$ cat src/rtl/intc_nest_arb.sv
`default_nettype none
// ============================================================================
//  Module      : intc_nest_arb
//  Description : Multi-source edge-triggered interrupt controller with
//                programmable priorities, a req/ack handshake toward the CPU
//                and a hardware nesting stack of active ISR priorities.
//  Revision    : 1.0  initial release
// ============================================================================
module intc_nest_arb #(
    parameter int               NUM_SRC    = 8,
    parameter int               PRIO_W     = 3,
    parameter int               VEC_W      = 8,
    parameter logic [VEC_W-1:0] VEC_BASE   = 8'h80,
    parameter int               NEST_DEPTH = 4
) (
    input  logic                       clk,
    input  logic                       rst,
    input  logic [NUM_SRC-1:0]         irq,
    input  logic                       cfg_we,
    input  logic [$clog2(NUM_SRC)-1:0] cfg_idx,
    input  logic [PRIO_W-1:0]          cfg_prio,
    input  logic                       cfg_en,
    input  logic [PRIO_W-1:0]          cur_prio,
    output logic                       int_req,
    output logic [VEC_W-1:0]           int_vec,
    output logic [PRIO_W-1:0]          int_prio,
    input  logic                       int_ack,
    input  logic                       int_eoi,
    output logic [NUM_SRC-1:0]         pending,
    output logic                       nest_full,
    output logic                       nest_err
);

    localparam int IDX_W = $clog2(NUM_SRC);
    localparam int DW    = $clog2(NEST_DEPTH + 1);

    localparam logic [0:0] S_IDLE = 1'b0;
    localparam logic [0:0] S_REQ  = 1'b1;

    // ------------------------------------------------------------------
    // State
    // ------------------------------------------------------------------
    logic [0:0]         r_state;
    logic [NUM_SRC-1:0] r_irq_d;
    logic [NUM_SRC-1:0] r_pending;
    logic [NUM_SRC-1:0] r_en;
    logic [PRIO_W-1:0]  r_prio  [NUM_SRC];
    logic [PRIO_W-1:0]  r_stack [NEST_DEPTH];
    logic [DW-1:0]      r_depth;
    logic [IDX_W-1:0]   r_idx;
    logic [VEC_W-1:0]   r_vec;
    logic [PRIO_W-1:0]  r_int_prio;
    logic               r_nest_err;

    // ------------------------------------------------------------------
    // Combinational helpers
    // ------------------------------------------------------------------
    logic [IDX_W-1:0]   w_win_idx;
    logic [PRIO_W-1:0]  w_win_prio;
    logic               w_win_ok;
    logic [PRIO_W-1:0]  w_top;
    logic [PRIO_W-1:0]  w_thr;
    logic               w_ack;
    logic               w_pop_ok;
    logic               w_push_ok;
    logic               w_err;
    logic [DW-1:0]      w_depth_mid;
    logic [DW-1:0]      w_depth_nxt;
    logic               w_drop;
    logic               w_go;
    logic [NUM_SRC-1:0] w_set;
    logic [NUM_SRC-1:0] w_clr;

    // Arbiter: highest eligible priority wins, strict compare keeps the lowest index on ties
    always_comb begin
        w_win_idx  = '0;
        w_win_prio = '0;
        for (int i = 0; i < NUM_SRC; i++) begin
            if (r_pending[i] && r_en[i] && (r_prio[i] > w_win_prio)) begin
                w_win_prio = r_prio[i];
                w_win_idx  = IDX_W'(i);
            end
        end
    end

    // Stack top is the most recently pushed entry, or 0 when empty
    always_comb begin
        w_top = '0;
        for (int i = 0; i < NEST_DEPTH; i++) begin
            if (r_depth == DW'(i + 1)) begin
                w_top = r_stack[i];
            end
        end
    end

    assign w_thr    = (cur_prio > w_top) ? cur_prio : w_top;
    assign w_win_ok = (w_win_prio > w_thr);

    // Stack update: a same-cycle eoi pops before the ack pushes
    assign w_ack       = (r_state == S_REQ) && int_ack;
    assign w_pop_ok    = int_eoi && (r_depth != '0);
    assign w_depth_mid = w_pop_ok ? (r_depth - DW'(1)) : r_depth;
    assign w_push_ok   = w_ack && (w_depth_mid != DW'(NEST_DEPTH));
    assign w_depth_nxt = w_push_ok ? (w_depth_mid + DW'(1)) : w_depth_mid;
    assign w_err       = (int_eoi && (r_depth == '0)) || (w_ack && !w_push_ok);

    // A held request is withdrawn when its source is reconfigured away or masked by the threshold
    assign w_drop = !r_en[r_idx] || (r_prio[r_idx] < r_int_prio) || (w_thr >= r_int_prio);

    // An eoi cycle still sees the old stack top, so arbitration waits one cycle
    assign w_go = (r_state == S_IDLE) && w_win_ok && !int_eoi;

    assign w_set = irq & ~r_irq_d;
    assign w_clr = w_ack ? (NUM_SRC'(1) << r_idx) : '0;

    // Edge detection and pending latch; a new edge beats the ack clear
    always_ff @(posedge clk) begin
        if (rst) begin
            r_irq_d   <= '0;
            r_pending <= '0;
        end else begin
            r_irq_d   <= irq;
            r_pending <= (r_pending & ~w_clr) | w_set;
        end
    end

    // Per-source priority/enable configuration; out-of-range indices match nothing
    always_ff @(posedge clk) begin
        if (rst) begin
            r_en <= '0;
            for (int i = 0; i < NUM_SRC; i++) begin
                r_prio[i] <= '0;
            end
        end else begin
            for (int i = 0; i < NUM_SRC; i++) begin
                if (cfg_we && (cfg_idx == IDX_W'(i))) begin
                    r_prio[i] <= cfg_prio;
                    r_en[i]   <= cfg_en;
                end
            end
        end
    end

    // Nesting stack of active ISR priorities and error pulse
    always_ff @(posedge clk) begin
        if (rst) begin
            r_depth    <= '0;
            r_nest_err <= 1'b0;
            for (int i = 0; i < NEST_DEPTH; i++) begin
                r_stack[i] <= '0;
            end
        end else begin
            r_depth    <= w_depth_nxt;
            r_nest_err <= w_err;
            for (int i = 0; i < NEST_DEPTH; i++) begin
                if (w_push_ok && (w_depth_mid == DW'(i))) begin
                    r_stack[i] <= r_int_prio;
                end
            end
        end
    end

    // Request FSM: capture the winner, hold it frozen until ack or withdrawal
    always_ff @(posedge clk) begin
        if (rst) begin
            r_state    <= S_IDLE;
            r_idx      <= '0;
            r_vec      <= '0;
            r_int_prio <= '0;
        end else begin
            case (r_state)
                S_IDLE: begin
                    if (w_go) begin
                        r_state    <= S_REQ;
                        r_idx      <= w_win_idx;
                        r_vec      <= VEC_BASE + VEC_W'(w_win_idx);
                        r_int_prio <= w_win_prio;
                    end
                end
                S_REQ: begin
                    if (int_ack || w_drop) begin
                        r_state <= S_IDLE;
                    end
                end
                default: r_state <= S_IDLE;
            endcase
        end
    end

    assign int_req   = (r_state == S_REQ);
    assign int_vec   = int_req ? r_vec : '0;
    assign int_prio  = int_req ? r_int_prio : '0;
    assign pending   = r_pending;
    assign nest_full = (r_depth == DW'(NEST_DEPTH));
    assign nest_err  = r_nest_err;

endmodule
`default_nettype wire

$ cat config.mk
export PLATFORM = asap7
export DESIGN_NAME = intc_nest_arb
export DESIGN_NICKNAME = d
export VERILOG_FILES = /design/src/rtl/intc_nest_arb.sv
export SDC_FILE = /design/constraint.sdc
export NUM_CORES = 1
export LEC_CHECK = 0
export ABC_AREA = 1
export BUFFER_PORTS_ARGS = -buffer_cell BUFx2_ASAP7_75t_R
export CORE_MARGIN = 1.2
export CORE_UTILIZATION = 65
export CORNER = WC
export DETAILED_ROUTE_END_ITERATION = 12
export PLACE_DENSITY = 0.87
export SLEW_MARGIN = 20
export SYNTH_ARGS = -nofsm -noshare
export SYNTH_HDL_FRONTEND = slang
export SYNTH_SLANG_ARGS = --single-unit
$ cat constraint.sdc
# times in ps, capacitances in fF
create_clock -name clk -period 2600 [get_ports clk]
set_input_delay 260 -clock clk [delete_from_list [all_inputs] [get_ports clk]]
set_output_delay 260 -clock clk [all_outputs]
set_load 1 [all_outputs]
==> results.txt, run 1 <==
----------------------------------------------------
[Status]
  Result of the run ... complete, no violations

[Clock tree]
  Clock latency reported for the late side of the worst-skew pair ... 92 ps
  Post-CTS Setup Repair Bufs ... 0
  CTS max path bufs ... 2
  CTS resizes ... 0
  Count of hold buffers inserted by post-cts repair ... 0
  Clock sinks ... 75
  Clock tree from TritonCTS ... done
  Number of clock buffers inserted by TritonCTS ... 9
  CTS root buf ... BUFx4_ASAP7_75t_R
  Level count of the clock H-tree ... 3
  Clock-pin slew on the worst setup and hold paths ... 36 ps

[STA]
  Final Skew ... 6.01 ps
  Total count of max-transition violations in the final report ... 0
  Transition time at the pin with the least slew margin ... 204 ps
  Time the final worst path needs with I/O delays and setup ... 1443 ps
  Number of hold violations in the final report ... 0
  RSZ-0062 raised after global routing ... false
  Maximum frequency from static timing analysis ... 693 MHz
  Post-route fraction of the period consumed by the critical path ... 55.5%
  Relative slew slack ... 36.3%
  Summed negative setup slack over all endpoints ... 0 ps
  # setup viols final ... 0

[Floorplan]
  Number of core rows ... 39
  Starting Density ... 67.7%
  Core region area ... 114 um2
  Chip width ... 13.3 um
  Die footprint ... 176 um2
  Die span in y ... 13.3 um
  Count of boundary I/O pins ... 45

[Synth]
  Cell with the most instances after synthesis ... INVx1_ASAP7_75t_R
  Distinct cell type count of the synthesized netlist ... 29
  Post-synthesis cell type with the largest combined area ... DFFHQNx1_ASAP7_75t_R
  Area contributors post-synth ... DFFHQNx1_ASAP7_75t_R, NAND2x1_ASAP7_75t_R, NOR2x1_ASAP7_75t_R
  Sequential cell area fraction in the yosys report ... 28.4%
  Avg Synthesized Cell Area ... 0.111 um2
  Flip-flop cell with the highest count after synthesis ... DFFHQNx1_ASAP7_75t_R
  Area share of the largest cell type after synthesis ... 28.4%
  Count of mapped cells out of synthesis ... 692
  Synthesis-stage register bit count ... 75
  Top cells by count, synth ... INVx1_ASAP7_75t_R, NAND2x1_ASAP7_75t_R, NOR2x1_ASAP7_75t_R
  Synthesized cell area ... 77.0 um2
  Total number of yosys warnings ... 1
  Async set or reset register ratio after synthesis ... 0%

[Drt]
  Routed via count ... 5820
  Average routed wire per standard cell ... 1.89 um
  Number of optimization iterations in the first detailed-route pass ... 4
  Residual antenna-violating net count after detailed routing ... 0
  Detailed-route DRC error count ... 0
  Amount of wire on M4 after detailed routing ... 163 um
  Drt first-iter violations ... 108
  Routed length on M2 ... 564 um
  Total M3 wirelength after detailed routing ... 755 um
  Total length of routed wires ... 1510 um
  Post-detailed-route via-to-cell ratio ... 7.30

[Critical path]
  Required time at the worst-slack endpoint ... 2670 ps
  Kind of start point of the critical path ... register
  Origin of the critical flop-to-flop path ... r_en[0]
  Maximum fanout count along the critical path ... 7
  Type of element capturing the critical path ... register
  Beginning of the critical path ... r_en[0]
  Path type of the worst setup path ... reg2reg
  Critical path's slowest cell ... DFFHQNx1_ASAP7_75t_R
  Critical path arrival ... 1513 ps
  Most frequent cell on the critical path ... NAND2x1_ASAP7_75t_R
  Slowest stage delay, CP ... 96 ps
  Worst path bufs/invs ... 0
  Cell class contributing the biggest share of worst-path delay ... compound AO/OA/AOI/OAI gates

[GRT]
  Global route overflow ... 0
  Number of global-route vias before repair ... 5295
  Maximum number of pins on one net before global-route repair ... 34
  Total GRT Usage ... 10.4%
  Global-route wire length before repair ... 2470 um

[Power and ir drop]
  Largest voltage drop on the vdd net ... 0.330 mV
  Sw power ... 0.0000140 W
  Portion of total power attributed to the clock network ... 39.0%
  Static Leakage ... 1030 nW
  Power per Cell Area ... 730 nW/um2
  Fraction of power spent switching nets ... 23.3%
  Internal Pwr Total ... 0.0000451 W
  Combinational fraction of design power ... 12.9%
  Power share of the sequential group ... 48.1%

[Placed design]
  Number of port buffers ... 40
  Routability Congestion ... 0.618
  Placed wire-length estimate ... 1240 um
  Placed Cells incl. Taps ... 781
  Placement Cell Area ... 80.0 um2

[Run]
  Max-cap violations ... 0

[Hold path]
  Launch point of the worst hold path ... r_irq_d[2]
  Class of the tightest hold or removal check ... reg2reg

[Cells and area]
  Fraction of final layout cells sized beyond drive strength 1 ... 16.3%
  Final instance area ... 82.4 um2
  Final core occ ... 72.5%
  Layout Cells excl Fill ... 797
  Layout Area Growth over Synthesis ... 7.08%
  Net count of the finished layout ... 737
  Antenna diodes ... 0

----------------------------------------------------
## logic make-up after synthesis
family	after synthesis	share of synthesized area, %
simple gates	252	30.1
compound gates	210	31.2
buf+inv	152	9.87
flops	75	28.4
fa+ha+maj	2	0.341
other cells	1	0.0568
## final cells by class
cell class / instances / area (um2)
clock buffers: 16 / 2.45
fillers: 564 / 31.3
inverters: 120 / 5.28
multi-input cells: 464 / 47.5
flip-flops and latches: 75 / 21.9
well taps: 78 / 2.27
tie cells: 4 / 0.175
repair buffers: 40 / 2.92
## power groups by stage
| stage | Clock (W) | Combinational (W) | Sequential [W] |
|---|---|---|---|
| 2_1_floorplan | 0 | 0.00000680 | 0.0000296 |
| 4_1_cts | 0.0000235 | 0.00000774 | 0.0000289 |
| 6_report | 0.0000234 | 0.00000779 | 0.0000289 |
| 3_3_place_gp | 0 | 0.00000756 | 0.0000299 |
| 5_1_grt | 0.0000242 | 0.00000814 | 0.0000290 |
| 3_5_place_dp | 0 | 0.00000771 | 0.0000300 |
## flip-flops by register name (all words and copies together), names as in the netlist, named ones only
signal,count
nest_err,1
r_depth,3
r_int_prio,3
r_idx,2
r_stack,12
int_req,1
r_vec,2
r_prio,24
pending,8
r_en,8
r_irq_d,8
## stage by stage
stage               worst slack (ps)   power, W  hold slack, ps
floorplan                       1283  0.0000364            74.9
global placement                1219  0.0000375            77.0
detailed placement              1169  0.0000377            78.8
CTS                             1160  0.0000601            79.0
global route                    1085  0.0000613            81.5
finish                          1157  0.0000601            78.7
## path summary, 6_finish.rpt
kind / endpoint / slack [ps] / depth (start not counted)
hold / removal: pending[2] / 79 / 1
hold reg to reg: pending[2] / 79 / 1
setup / recovery: r_idx[1] / 1157 / 34
setup reg to reg: r_idx[1] / 1157 / 34
## layout by cell type, fill, tap and decap left out, types with 2 or more instances in the layout
cell,instances
OR3x1_ASAP7_75t_R,11
BUFx10_ASAP7_75t_R,5
INVx1_ASAP7_75t_R,118
BUFx4_ASAP7_75t_R,9
NAND2x1_ASAP7_75t_R,91
TIELOx1_ASAP7_75t_R,4
AOI21x1_ASAP7_75t_R,51
MAJx2_ASAP7_75t_R,2
NOR2x2_ASAP7_75t_R,9
NOR3x1_ASAP7_75t_R,4
AOI211x1_ASAP7_75t_R,4
DFFHQNx1_ASAP7_75t_R,75
AO32x1_ASAP7_75t_R,16
OA22x2_ASAP7_75t_R,3
OAI21x1_ASAP7_75t_R,41
NAND2x2_ASAP7_75t_R,4
AND3x1_ASAP7_75t_R,24
AO21x1_ASAP7_75t_R,44
OA21x2_ASAP7_75t_R,12
AO22x1_ASAP7_75t_R,35
BUFx2_ASAP7_75t_R,41
INVx2_ASAP7_75t_R,2
NOR2x1_ASAP7_75t_R,79
AND2x2_ASAP7_75t_R,27
## worst register-to-register path: cells and delay by family, from the launching register on
family / cells / stage delay [ps]
flip-flops: 1 / 96
AO/OA/AOI/OAI: 16 / 704
AND/OR/NAND/NOR: 18 / 621
## layer usage
layer / vias to the layer above / track usage, % / share of wire, %
M1: 2301 / - / -
M2: 3133 / 24.8 / 37
M3: 355 / 21.0 / 50
M4: 31 / 2.33 / 11
M5: 0 / 2.28 / 1.6
M6: 0 / 0 / 0
M7: - / 0 / 0
Power figures use the tool's default switching activity.
==> run 2: changes to the inputs <==
--- a/config.mk
+++ b/config.mk
@@ -8,10 +8,10 @@
 export ABC_AREA = 1
 export BUFFER_PORTS_ARGS = -buffer_cell BUFx2_ASAP7_75t_R
 export CORE_MARGIN = 1.2
-export CORE_UTILIZATION = 65
+export CORE_UTILIZATION = 61
 export CORNER = WC
 export DETAILED_ROUTE_END_ITERATION = 12
-export PLACE_DENSITY = 0.87
+export PLACE_DENSITY = 0.83
 export SLEW_MARGIN = 20
 export SYNTH_ARGS = -nofsm -noshare
 export SYNTH_HDL_FRONTEND = slang
==> constraint.sdc (replaced) <==
# times in ps, capacitances in fF
create_clock -name clk -period 1440 [get_ports clk]
set_input_delay 144 -clock clk [delete_from_list [all_inputs] [get_ports clk]]
set_output_delay 144 -clock clk [all_outputs]
set_load 1 [all_outputs]
==> run 2 against run 1 <==
  * Global-route usage is 0.12 points lower
  * Die area is 5.4% higher
  * Total power is 70% higher
  * Maximum frequency is 4.2% higher
  * Sequential share of layout area is 0.63 points lower
  * Hold slack worse by 1.2 ps
  * Register-to-register slack worse by 1100 ps
  * Critical path depth is 3 higher
  * Clock power is 56% higher
  * Sequential power is 80% higher
  * Critical path type unchanged
  * Largest cell class unchanged
  * Highest routed layer unchanged
==> results.txt, run 2 (synthesis gave the netlist of run 1 again) <==
----------------------------------------------------
[Status]
  Result of the run ... complete, no violations

[Floorplan]
  Die span in y ... 13.6 um (+2.6%)
  Chip width ... 13.6 um (+2.6%)
  Count of boundary I/O pins ... 45 (unchanged)
  Die footprint ... 186 um2 (+5.4%)
  Starting Density ... 62.2% (-5.5 points)
  Number of core rows ... 41 (+5.1%)
  Core region area ... 124 um2 (+8.8%)

[Drt]
  Post-detailed-route via-to-cell ratio ... 7.18 (-1.6%)
  Top metal layer carrying routed signals ... M5
  Residual antenna-violating net count after detailed routing ... 0 (unchanged)
  Average routed wire per standard cell ... 1.89 um (-0.20%)
  Total M3 wirelength after detailed routing ... 763 um (+1.1%)
  Detailed-route DRC error count ... 0 (unchanged)
  Routed via count ... 5920 (+1.7%)
  Amount of wire on M4 after detailed routing ... 172 um (+5.5%)
  Drt first-iter violations ... 95 (-12%)
  Total length of routed wires ... 1560 um (+3.2%)
  Routed length on M2 ... 582 um (+3.2%)
  Number of optimization iterations in the first detailed-route pass ... 4 (unchanged)

[Power and ir drop]
  Combinational fraction of design power ... 13.4% (+0.5 points)
  Static Leakage ... 1090 nW (+5.6%)
  Internal Pwr Total ... 0.0000740 W (+64%)
  Fraction of power spent switching nets ... 26.4% (+3.1 points)
  Largest voltage drop on the vdd net ... 0.691 mV (+110%)
  Sw power ... 0.0000269 W (+92%)
  Power share of the sequential group ... 51.0% (+2.9 points)
  Overall power of the completed layout ... 0.000102 W (+70%)
  Power per Cell Area ... 1210 nW/um2 (+66%)
  Portion of total power attributed to the clock network ... 35.6% (-3.4 points)

[Cells and area]
  Most frequent cells in the layout ... INVx1_ASAP7_75t_R, NAND2x1_ASAP7_75t_R, NOR2x1_ASAP7_75t_R
  Most common library cell in the layout ignoring fill and taps ... INVx1_ASAP7_75t_R
  Registers with the most flip-flops ... r_prio: 24 flops, r_stack: 12 flops
  Max reg flops ... 24 (unchanged)
  Antenna diodes ... 0 (unchanged)
  Layout Area Growth over Synthesis ... 9.70%
  Fraction of final layout cells sized beyond drive strength 1 ... 19.0% (+2.7 points)
  Final instance area ... 84.4 um2 (+2.4%)
  Final core occ ... 68.2% (-4.2 points)
  Register with the most flip-flops ... r_prio
  Net count of the finished layout ... 760 (+3.1%)

[Critical path]
  Required time at the worst-slack endpoint ... 1509 ps (-1160 ps)
  Kind of start point of the critical path ... register
  Maximum fanout count along the critical path ... 7 (unchanged)
  Path type of the worst setup path ... reg2reg
  Origin of the critical flop-to-flop path ... r_en[0]
  Worst reg2reg setup slack ... 55 ps (-1101 ps)
  Type of element capturing the critical path ... register
  Critical path's slowest cell ... DFFHQNx1_ASAP7_75t_R
  Most frequent cell on the critical path ... AOI21x1_ASAP7_75t_R
  Slowest stage delay, CP ... 98 ps (+2 ps)
  Critical path arrival ... 1454 ps (-59 ps)
  Cell depth of the worst flop-to-flop path ... 37 (+8.8%)
  RR Endpoint ... r_vec[7]

[Hold path]
  Class of the tightest hold or removal check ... reg2reg
  Launch point of the worst hold path ... r_en[6]
  Cells on Worst Hold Path ... 1 (unchanged)
  End of the worst hold path ... r_en[6]

[Placed design]
  Placed wire-length estimate ... 1250 um (+0.91%)
  Routability Congestion ... 0.590 (-4.6%)
  Placement Cell Area ... 80.1 um2 (+0.15%)
  Post-place setup slack ... 5.07 ps (-1164 ps)
  Number of port buffers ... 40 (unchanged)

[Clock tree]
  Level count of the clock H-tree ... 3 (unchanged)
  Clock-pin slew on the worst setup and hold paths ... 36 ps (about the same)
  Clock latency reported for the late side of the worst-skew pair ... 93 ps (about the same)
  Count of hold buffers inserted by post-cts repair ... 0 (unchanged)
  Clock sinks ... 75 (unchanged)
  Clock tree from TritonCTS ... done
  Number of clock buffers inserted by TritonCTS ... 9 (unchanged)
  CTS root buf ... BUFx4_ASAP7_75t_R
  CTS max path bufs ... 2 (unchanged)

[STA]
  Number of hold violations in the final report ... 0 (unchanged)
  Post-route fraction of the period consumed by the critical path ... 96.2% (+41 points)
  Hold slack ... 77.6 ps (-1.16 ps)
  Final Skew ... 6.65 ps (+0.639 ps)
  Maximum frequency from static timing analysis ... 722 MHz (+4.2%)
  Time the final worst path needs with I/O delays and setup ... 1385 ps (-58.5 ps)
  Total count of max-transition violations in the final report ... 0 (unchanged)
  Transition time at the pin with the least slew margin ... 199 ps (-5.02 ps)
  Relative slew slack ... 37.9% (+1.6 points)
  Final worst-path setup slack ... 55.1 ps (-1101 ps)
  # setup viols final ... 0 (unchanged)

[GRT]
  Maximum number of pins on one net before global-route repair ... 34 (unchanged)
  Number of global-route vias before repair ... 5376 (+1.5%)
  Global-route wire length before repair ... 2490 um (+0.97%)
  Total GRT Usage ... 10.3% (-0.12 points)
  Global route overflow ... 0 (unchanged)

[Run]
  Max-cap violations ... 0 (unchanged)

----------------------------------------------------
==> run 2: cell count changes in the layout (fill, tap and decap cells not counted), moves of 3 or more <==
cell                change
BUFx2_ASAP7_75t_R      +14
BUFx6f_ASAP7_75t_R      +7
INVx3_ASAP7_75t_R       +3
BUFx10_ASAP7_75t_R      -4
==> run 2: repair_timing <==
item | in CTS | in global routing
gates cloned | 0 | 0
resized for setup | 0 | 1
setup endpoints to repair | 5 | 11
setup buffers | 1 | 22
pin swaps | 1 | 19
==> run 2: final cells by class <==
type / instances / area, um2
multi-input cells: 464 / 47.6
fillers: 658 / 39.3
flip-flops and latches: 75 / 21.9
inverters: 120 / 5.28
repair buffers: 63 / 5.12
well taps: 82 / 2.39
clock buffers: 12 / 1.68
clock inverters: 4 / 0.335
tie cells: 4 / 0.175
==> run 2: critical path: cells and delay by family, from the launching register on <==
family	cells	cell delay [ps]
compound gates	17	591
simple gates	14	456
buf+inv	6	208
flops	1	98
==> run 2: worst max path at each step <==
stage	start	end	slack, ps	cells past startpoint
5_1_grt	r_en[0]	register	-7	38
3_3_place_gp	pending[0]	register	57	35
6_report	r_en[0]	r_vec[7]	55	37
3_5_place_dp	pending[0]	r_vec[2]	5	35
4_1_cts	pending[0]	r_vec[2]	3	35
2_1_floorplan	pending[0]	register	123	35
==> run 2: per-layer routing <==
| metal | track usage [%] | vias up |
|---|---|---|
| M7 | 0 | - |
| M6 | 0 | 0 |
| M5 | 2.14 | 0 |
| M4 | 3.07 | 35 |
| M3 | 20.6 | 380 |
| M2 | 24.1 | 3158 |
| M1 | - | 2347 |
==> run 2: through the flow <==
| stage | TNS (ps) | std cells |
|---|---|---|
| floorplan | 0 | 695 |
| global placement | 0 | 785 |
| global route | -39.7 | 824 |
| finish | 0 | 824 |
| detailed placement | 0 | 785 |
| CTS | 0 | 802 |
==> run 2: power groups by stage <==
| stage | logic [W] | registers [W] | clock network (W) |
|---|---|---|---|
| detailed placement | 0.0000133 | 0.0000539 | 0 |
| global placement | 0.0000131 | 0.0000539 | 0 |
| floorplan | 0.0000117 | 0.0000534 | 0 |
| CTS | 0.0000134 | 0.0000520 | 0.0000362 |
| global route | 0.0000143 | 0.0000521 | 0.0000376 |
| finish | 0.0000136 | 0.0000520 | 0.0000364 |
==> run 3: changes to the inputs <==
--- a/config.mk
+++ b/config.mk
@@ -8,10 +8,10 @@
 export ABC_AREA = 1
 export BUFFER_PORTS_ARGS = -buffer_cell BUFx2_ASAP7_75t_R
 export CORE_MARGIN = 1.2
-export CORE_UTILIZATION = 61
+export CORE_UTILIZATION = 50
 export CORNER = WC
 export DETAILED_ROUTE_END_ITERATION = 12
-export PLACE_DENSITY = 0.83
+export PLACE_DENSITY = 0.7
 export SLEW_MARGIN = 20
 export SYNTH_ARGS = -nofsm -noshare
 export SYNTH_HDL_FRONTEND = slang
==> run 3 against run 2 <==
  * Register-to-register slack improved by 13 ps
  * Combinational power about the same
  * Sequential share of layout area increased by 0.34 points
  * First-iteration DRC count decreased by 21%
  * Clock power about the same
  * Maximum frequency increased by 0.93%
  * Wire length decreased by 2.0%
  * Via count decreased by 4.5%
  * Hold slack improved by 0.31 ps
  * Non-clock buffer count decreased by 14
  * Clock skew decreased by 1.3 ps
  * Critical endpoint is now r_vec[2]
  * Die area increased by 18%
==> results.txt, run 3 (synthesis gave the netlist of run 1 again) <==
----------------------------------------------------
[Drt]
  Average routed wire per standard cell ... 1.86 um (-1.3%)
  Detailed-route DRC error count ... 0 (unchanged)
  Post-detailed-route via-to-cell ratio ... 6.91 (-3.8%)
  Routed via count ... 5653 (-4.5%)
  Amount of wire on M4 after detailed routing ... 120 um (-30%)
  Residual antenna-violating net count after detailed routing ... 0 (unchanged)
  Routed length on M2 ... 644 um (+11%)
  Drt first-iter violations ... 75 (-21%)
  Total M3 wirelength after detailed routing ... 730 um (-4.3%)
  Total length of routed wires ... 1530 um (-2.0%)
  Number of optimization iterations in the first detailed-route pass ... 4 (unchanged)

[Placed design]
  Placed wire-length estimate ... 1240 um (-0.69%)
  Number of port buffers ... 40 (unchanged)
  Placement Cell Area ... 80.3 um2 (+0.29%)
  Post-place setup slack ... 13.7 ps (+8.63 ps)
  Routability Congestion ... 0.607 (+3.0%)

[Critical path]
  Cell depth of the worst flop-to-flop path ... 37 (unchanged)
  Beginning of the critical path ... pending[0]
  Critical Path End ... r_vec[2]
  Slowest stage delay, CP ... 98 ps (about the same)
  Worst reg2reg setup slack ... 68 ps (+13 ps)
  Critical path's slowest cell ... DFFHQNx1_ASAP7_75t_R
  Origin of the critical flop-to-flop path ... pending[0]
  Most frequent cell on the critical path ... AOI21x1_ASAP7_75t_R
  Type of element capturing the critical path ... register
  Path type of the worst setup path ... reg2reg
  RR Endpoint ... r_vec[2]
  Required time at the worst-slack endpoint ... 1510 ps (about the same)
  Kind of start point of the critical path ... register
  Maximum fanout count along the critical path ... 7 (unchanged)
  Critical path arrival ... 1442 ps (-12 ps)

[Floorplan]
  Starting Density ... 51.2% (-11 points)
  Die span in y ... 14.8 um (+8.6%)
  Number of core rows ... 45 (+9.8%)
  Die footprint ... 219 um2 (+18%)
  Chip width ... 14.8 um (+8.6%)
  Count of boundary I/O pins ... 45 (unchanged)
  Core region area ... 150 um2 (+21%)

[STA]
  # setup viols final ... 0 (unchanged)
  Final Skew ... 5.39 ps (-1.26 ps)
  Time the final worst path needs with I/O delays and setup ... 1372 ps (-12.8 ps)
  Number of hold violations in the final report ... 0 (unchanged)
  Maximum frequency from static timing analysis ... 729 MHz (+0.93%)
  Relative slew slack ... 37.3% (-0.53 points)
  Summed negative setup slack over all endpoints ... 0 ps (unchanged)
  Total count of max-transition violations in the final report ... 0 (unchanged)
  Transition time at the pin with the least slew margin ... 200 ps (+1.69 ps)
  Post-route fraction of the period consumed by the critical path ... 95.3% (-0.89 points)
  Final worst-path setup slack ... 67.9 ps (+12.8 ps)

[Hold path]
  Class of the tightest hold or removal check ... reg2reg

[Cells and area]
  Fillcell total ... 806 (+22%)
  Register with the most flip-flops ... r_prio
  Max reg flops ... 24 (unchanged)
  Final instance area ... 83.4 um2 (-1.3%)
  Flip-flop and latch area ... 21.9 um2 (unchanged)
  Antenna diodes ... 0 (unchanged)
  Most frequent cells in the layout ... INVx1_ASAP7_75t_R, NAND2x1_ASAP7_75t_R, NOR2x1_ASAP7_75t_R
  Multi-input combinational cell area ... 47.5 um2 (-0.15%)
  Layout Area Growth over Synthesis ... 8.28%
  Net count of the finished layout ... 746 (-1.8%)
  Most common library cell in the layout ignoring fill and taps ... INVx1_ASAP7_75t_R
  Fraction of final layout cells sized beyond drive strength 1 ... 17.4% (-1.6 points)
  Registers with the most flip-flops ... r_prio: 24 flops, r_stack: 12 flops

[Clock tree]
  Clock sinks ... 75 (unchanged)
  CTS max path bufs ... 2 (unchanged)
  Number of clock buffers inserted by TritonCTS ... 9 (unchanged)
  Clock latency reported for the late side of the worst-skew pair ... 92 ps (about the same)
  Clock-pin slew on the worst setup and hold paths ... 35 ps (about the same)
  CTS root buf ... BUFx4_ASAP7_75t_R
  Level count of the clock H-tree ... 3 (unchanged)
  Clock tree from TritonCTS ... done

[GRT]
  Global route overflow ... 0 (unchanged)
  Number of global-route vias before repair ... 5214 (-3.0%)
  Maximum number of pins on one net before global-route repair ... 34 (unchanged)
  Global-route wire length before repair ... 2500 um (+0.24%)
  Total GRT Usage ... 8.86% (-1.4 points)

[Power and ir drop]
  Power per Cell Area ... 1220 nW/um2 (+1.2%)
  Static Leakage ... 1050 nW (-3.3%)
  Largest voltage drop on the vdd net ... 0.406 mV (-41%)

[Run]
  Max-cap violations ... 0 (unchanged)

[Status]
  Result of the run ... complete, no violations

----------------------------------------------------
[run 3: cell count changes in the layout (fill, tap and decap cells not counted), sizes merged]
cell,delta
INV,-2
BUF,-12
[run 3: where the power goes]
part           total [W]  switching [W]  internal [W]
sequential     0.0000520     0.00000159     0.0000502
combinational  0.0000136     0.00000759    0.00000517
clock          0.0000362      0.0000168     0.0000194
total           0.000102      0.0000260     0.0000748
[run 3: worst min-delay path by stage]
stage            endpoint        from  cells after the start
3_5_place_dp      r_en[6]     r_en[6]                      1
2_1_floorplan     r_en[6]     r_en[6]                      1
6_report       pending[4]  r_irq_d[4]                      1
5_1_grt        r_irq_d[0]      irq[0]                      2
3_3_place_gp      r_en[6]     r_en[6]                      1
4_1_cts        pending[4]  r_irq_d[4]                      1
[run 3: per-stage QoR]
| step | utilization [%] | total power, W | cells | hold WS, ps |
|---|---|---|---|---|
| global placement | 53.5 | 0.0000671 | 793 | 77.3 |
| floorplan | - | 0.0000650 | 695 | 74.9 |
| global route | 55.5 | 0.000104 | 818 | 75.8 |
| CTS | 54.8 | 0.000102 | 809 | 77.3 |
| finish | 55.5 | 0.000102 | 818 | 77.9 |
| detailed placement | 53.5 | 0.0000672 | 793 | 79.3 |
[run 3: critical path, delay by kind of cell (launching register included)]
kind                   cells  cell delay (ps)
AO/OA/AOI/OAI             16              604
flip-flops                 1               98
buffers and inverters      4              121
AND/OR/NAND/NOR           17              517
[run 3: what timing repair did]
action / 4_1_cts / 5_1_grt
setup buffers: 0 / 9
resized for setup: 0 / 1
setup endpoints to repair: 0 / 11
hold buffers: 0 / 0
[run 3: final cells by class]
cell class	instances	area share, %
well taps	90	3.15
clock inverters	2	0.175
tie cells	4	0.210
clock buffers	14	2.24
multi-input cells	464	57.0
repair buffers	49	4.64
inverters	120	6.33
flip-flops and latches	75	26.2
[run 3: layer usage]
metal  part of all wire, %  GRT usage [%]  vias to the layer above
M1                       -              -                     2319
M2                      42           21.4                     3051
M3                      48           17.2                      250
M4                     7.9           2.40                       33
M5                     1.8           2.02                        0
M6                       0              0                        0
M7                       0              0                        -
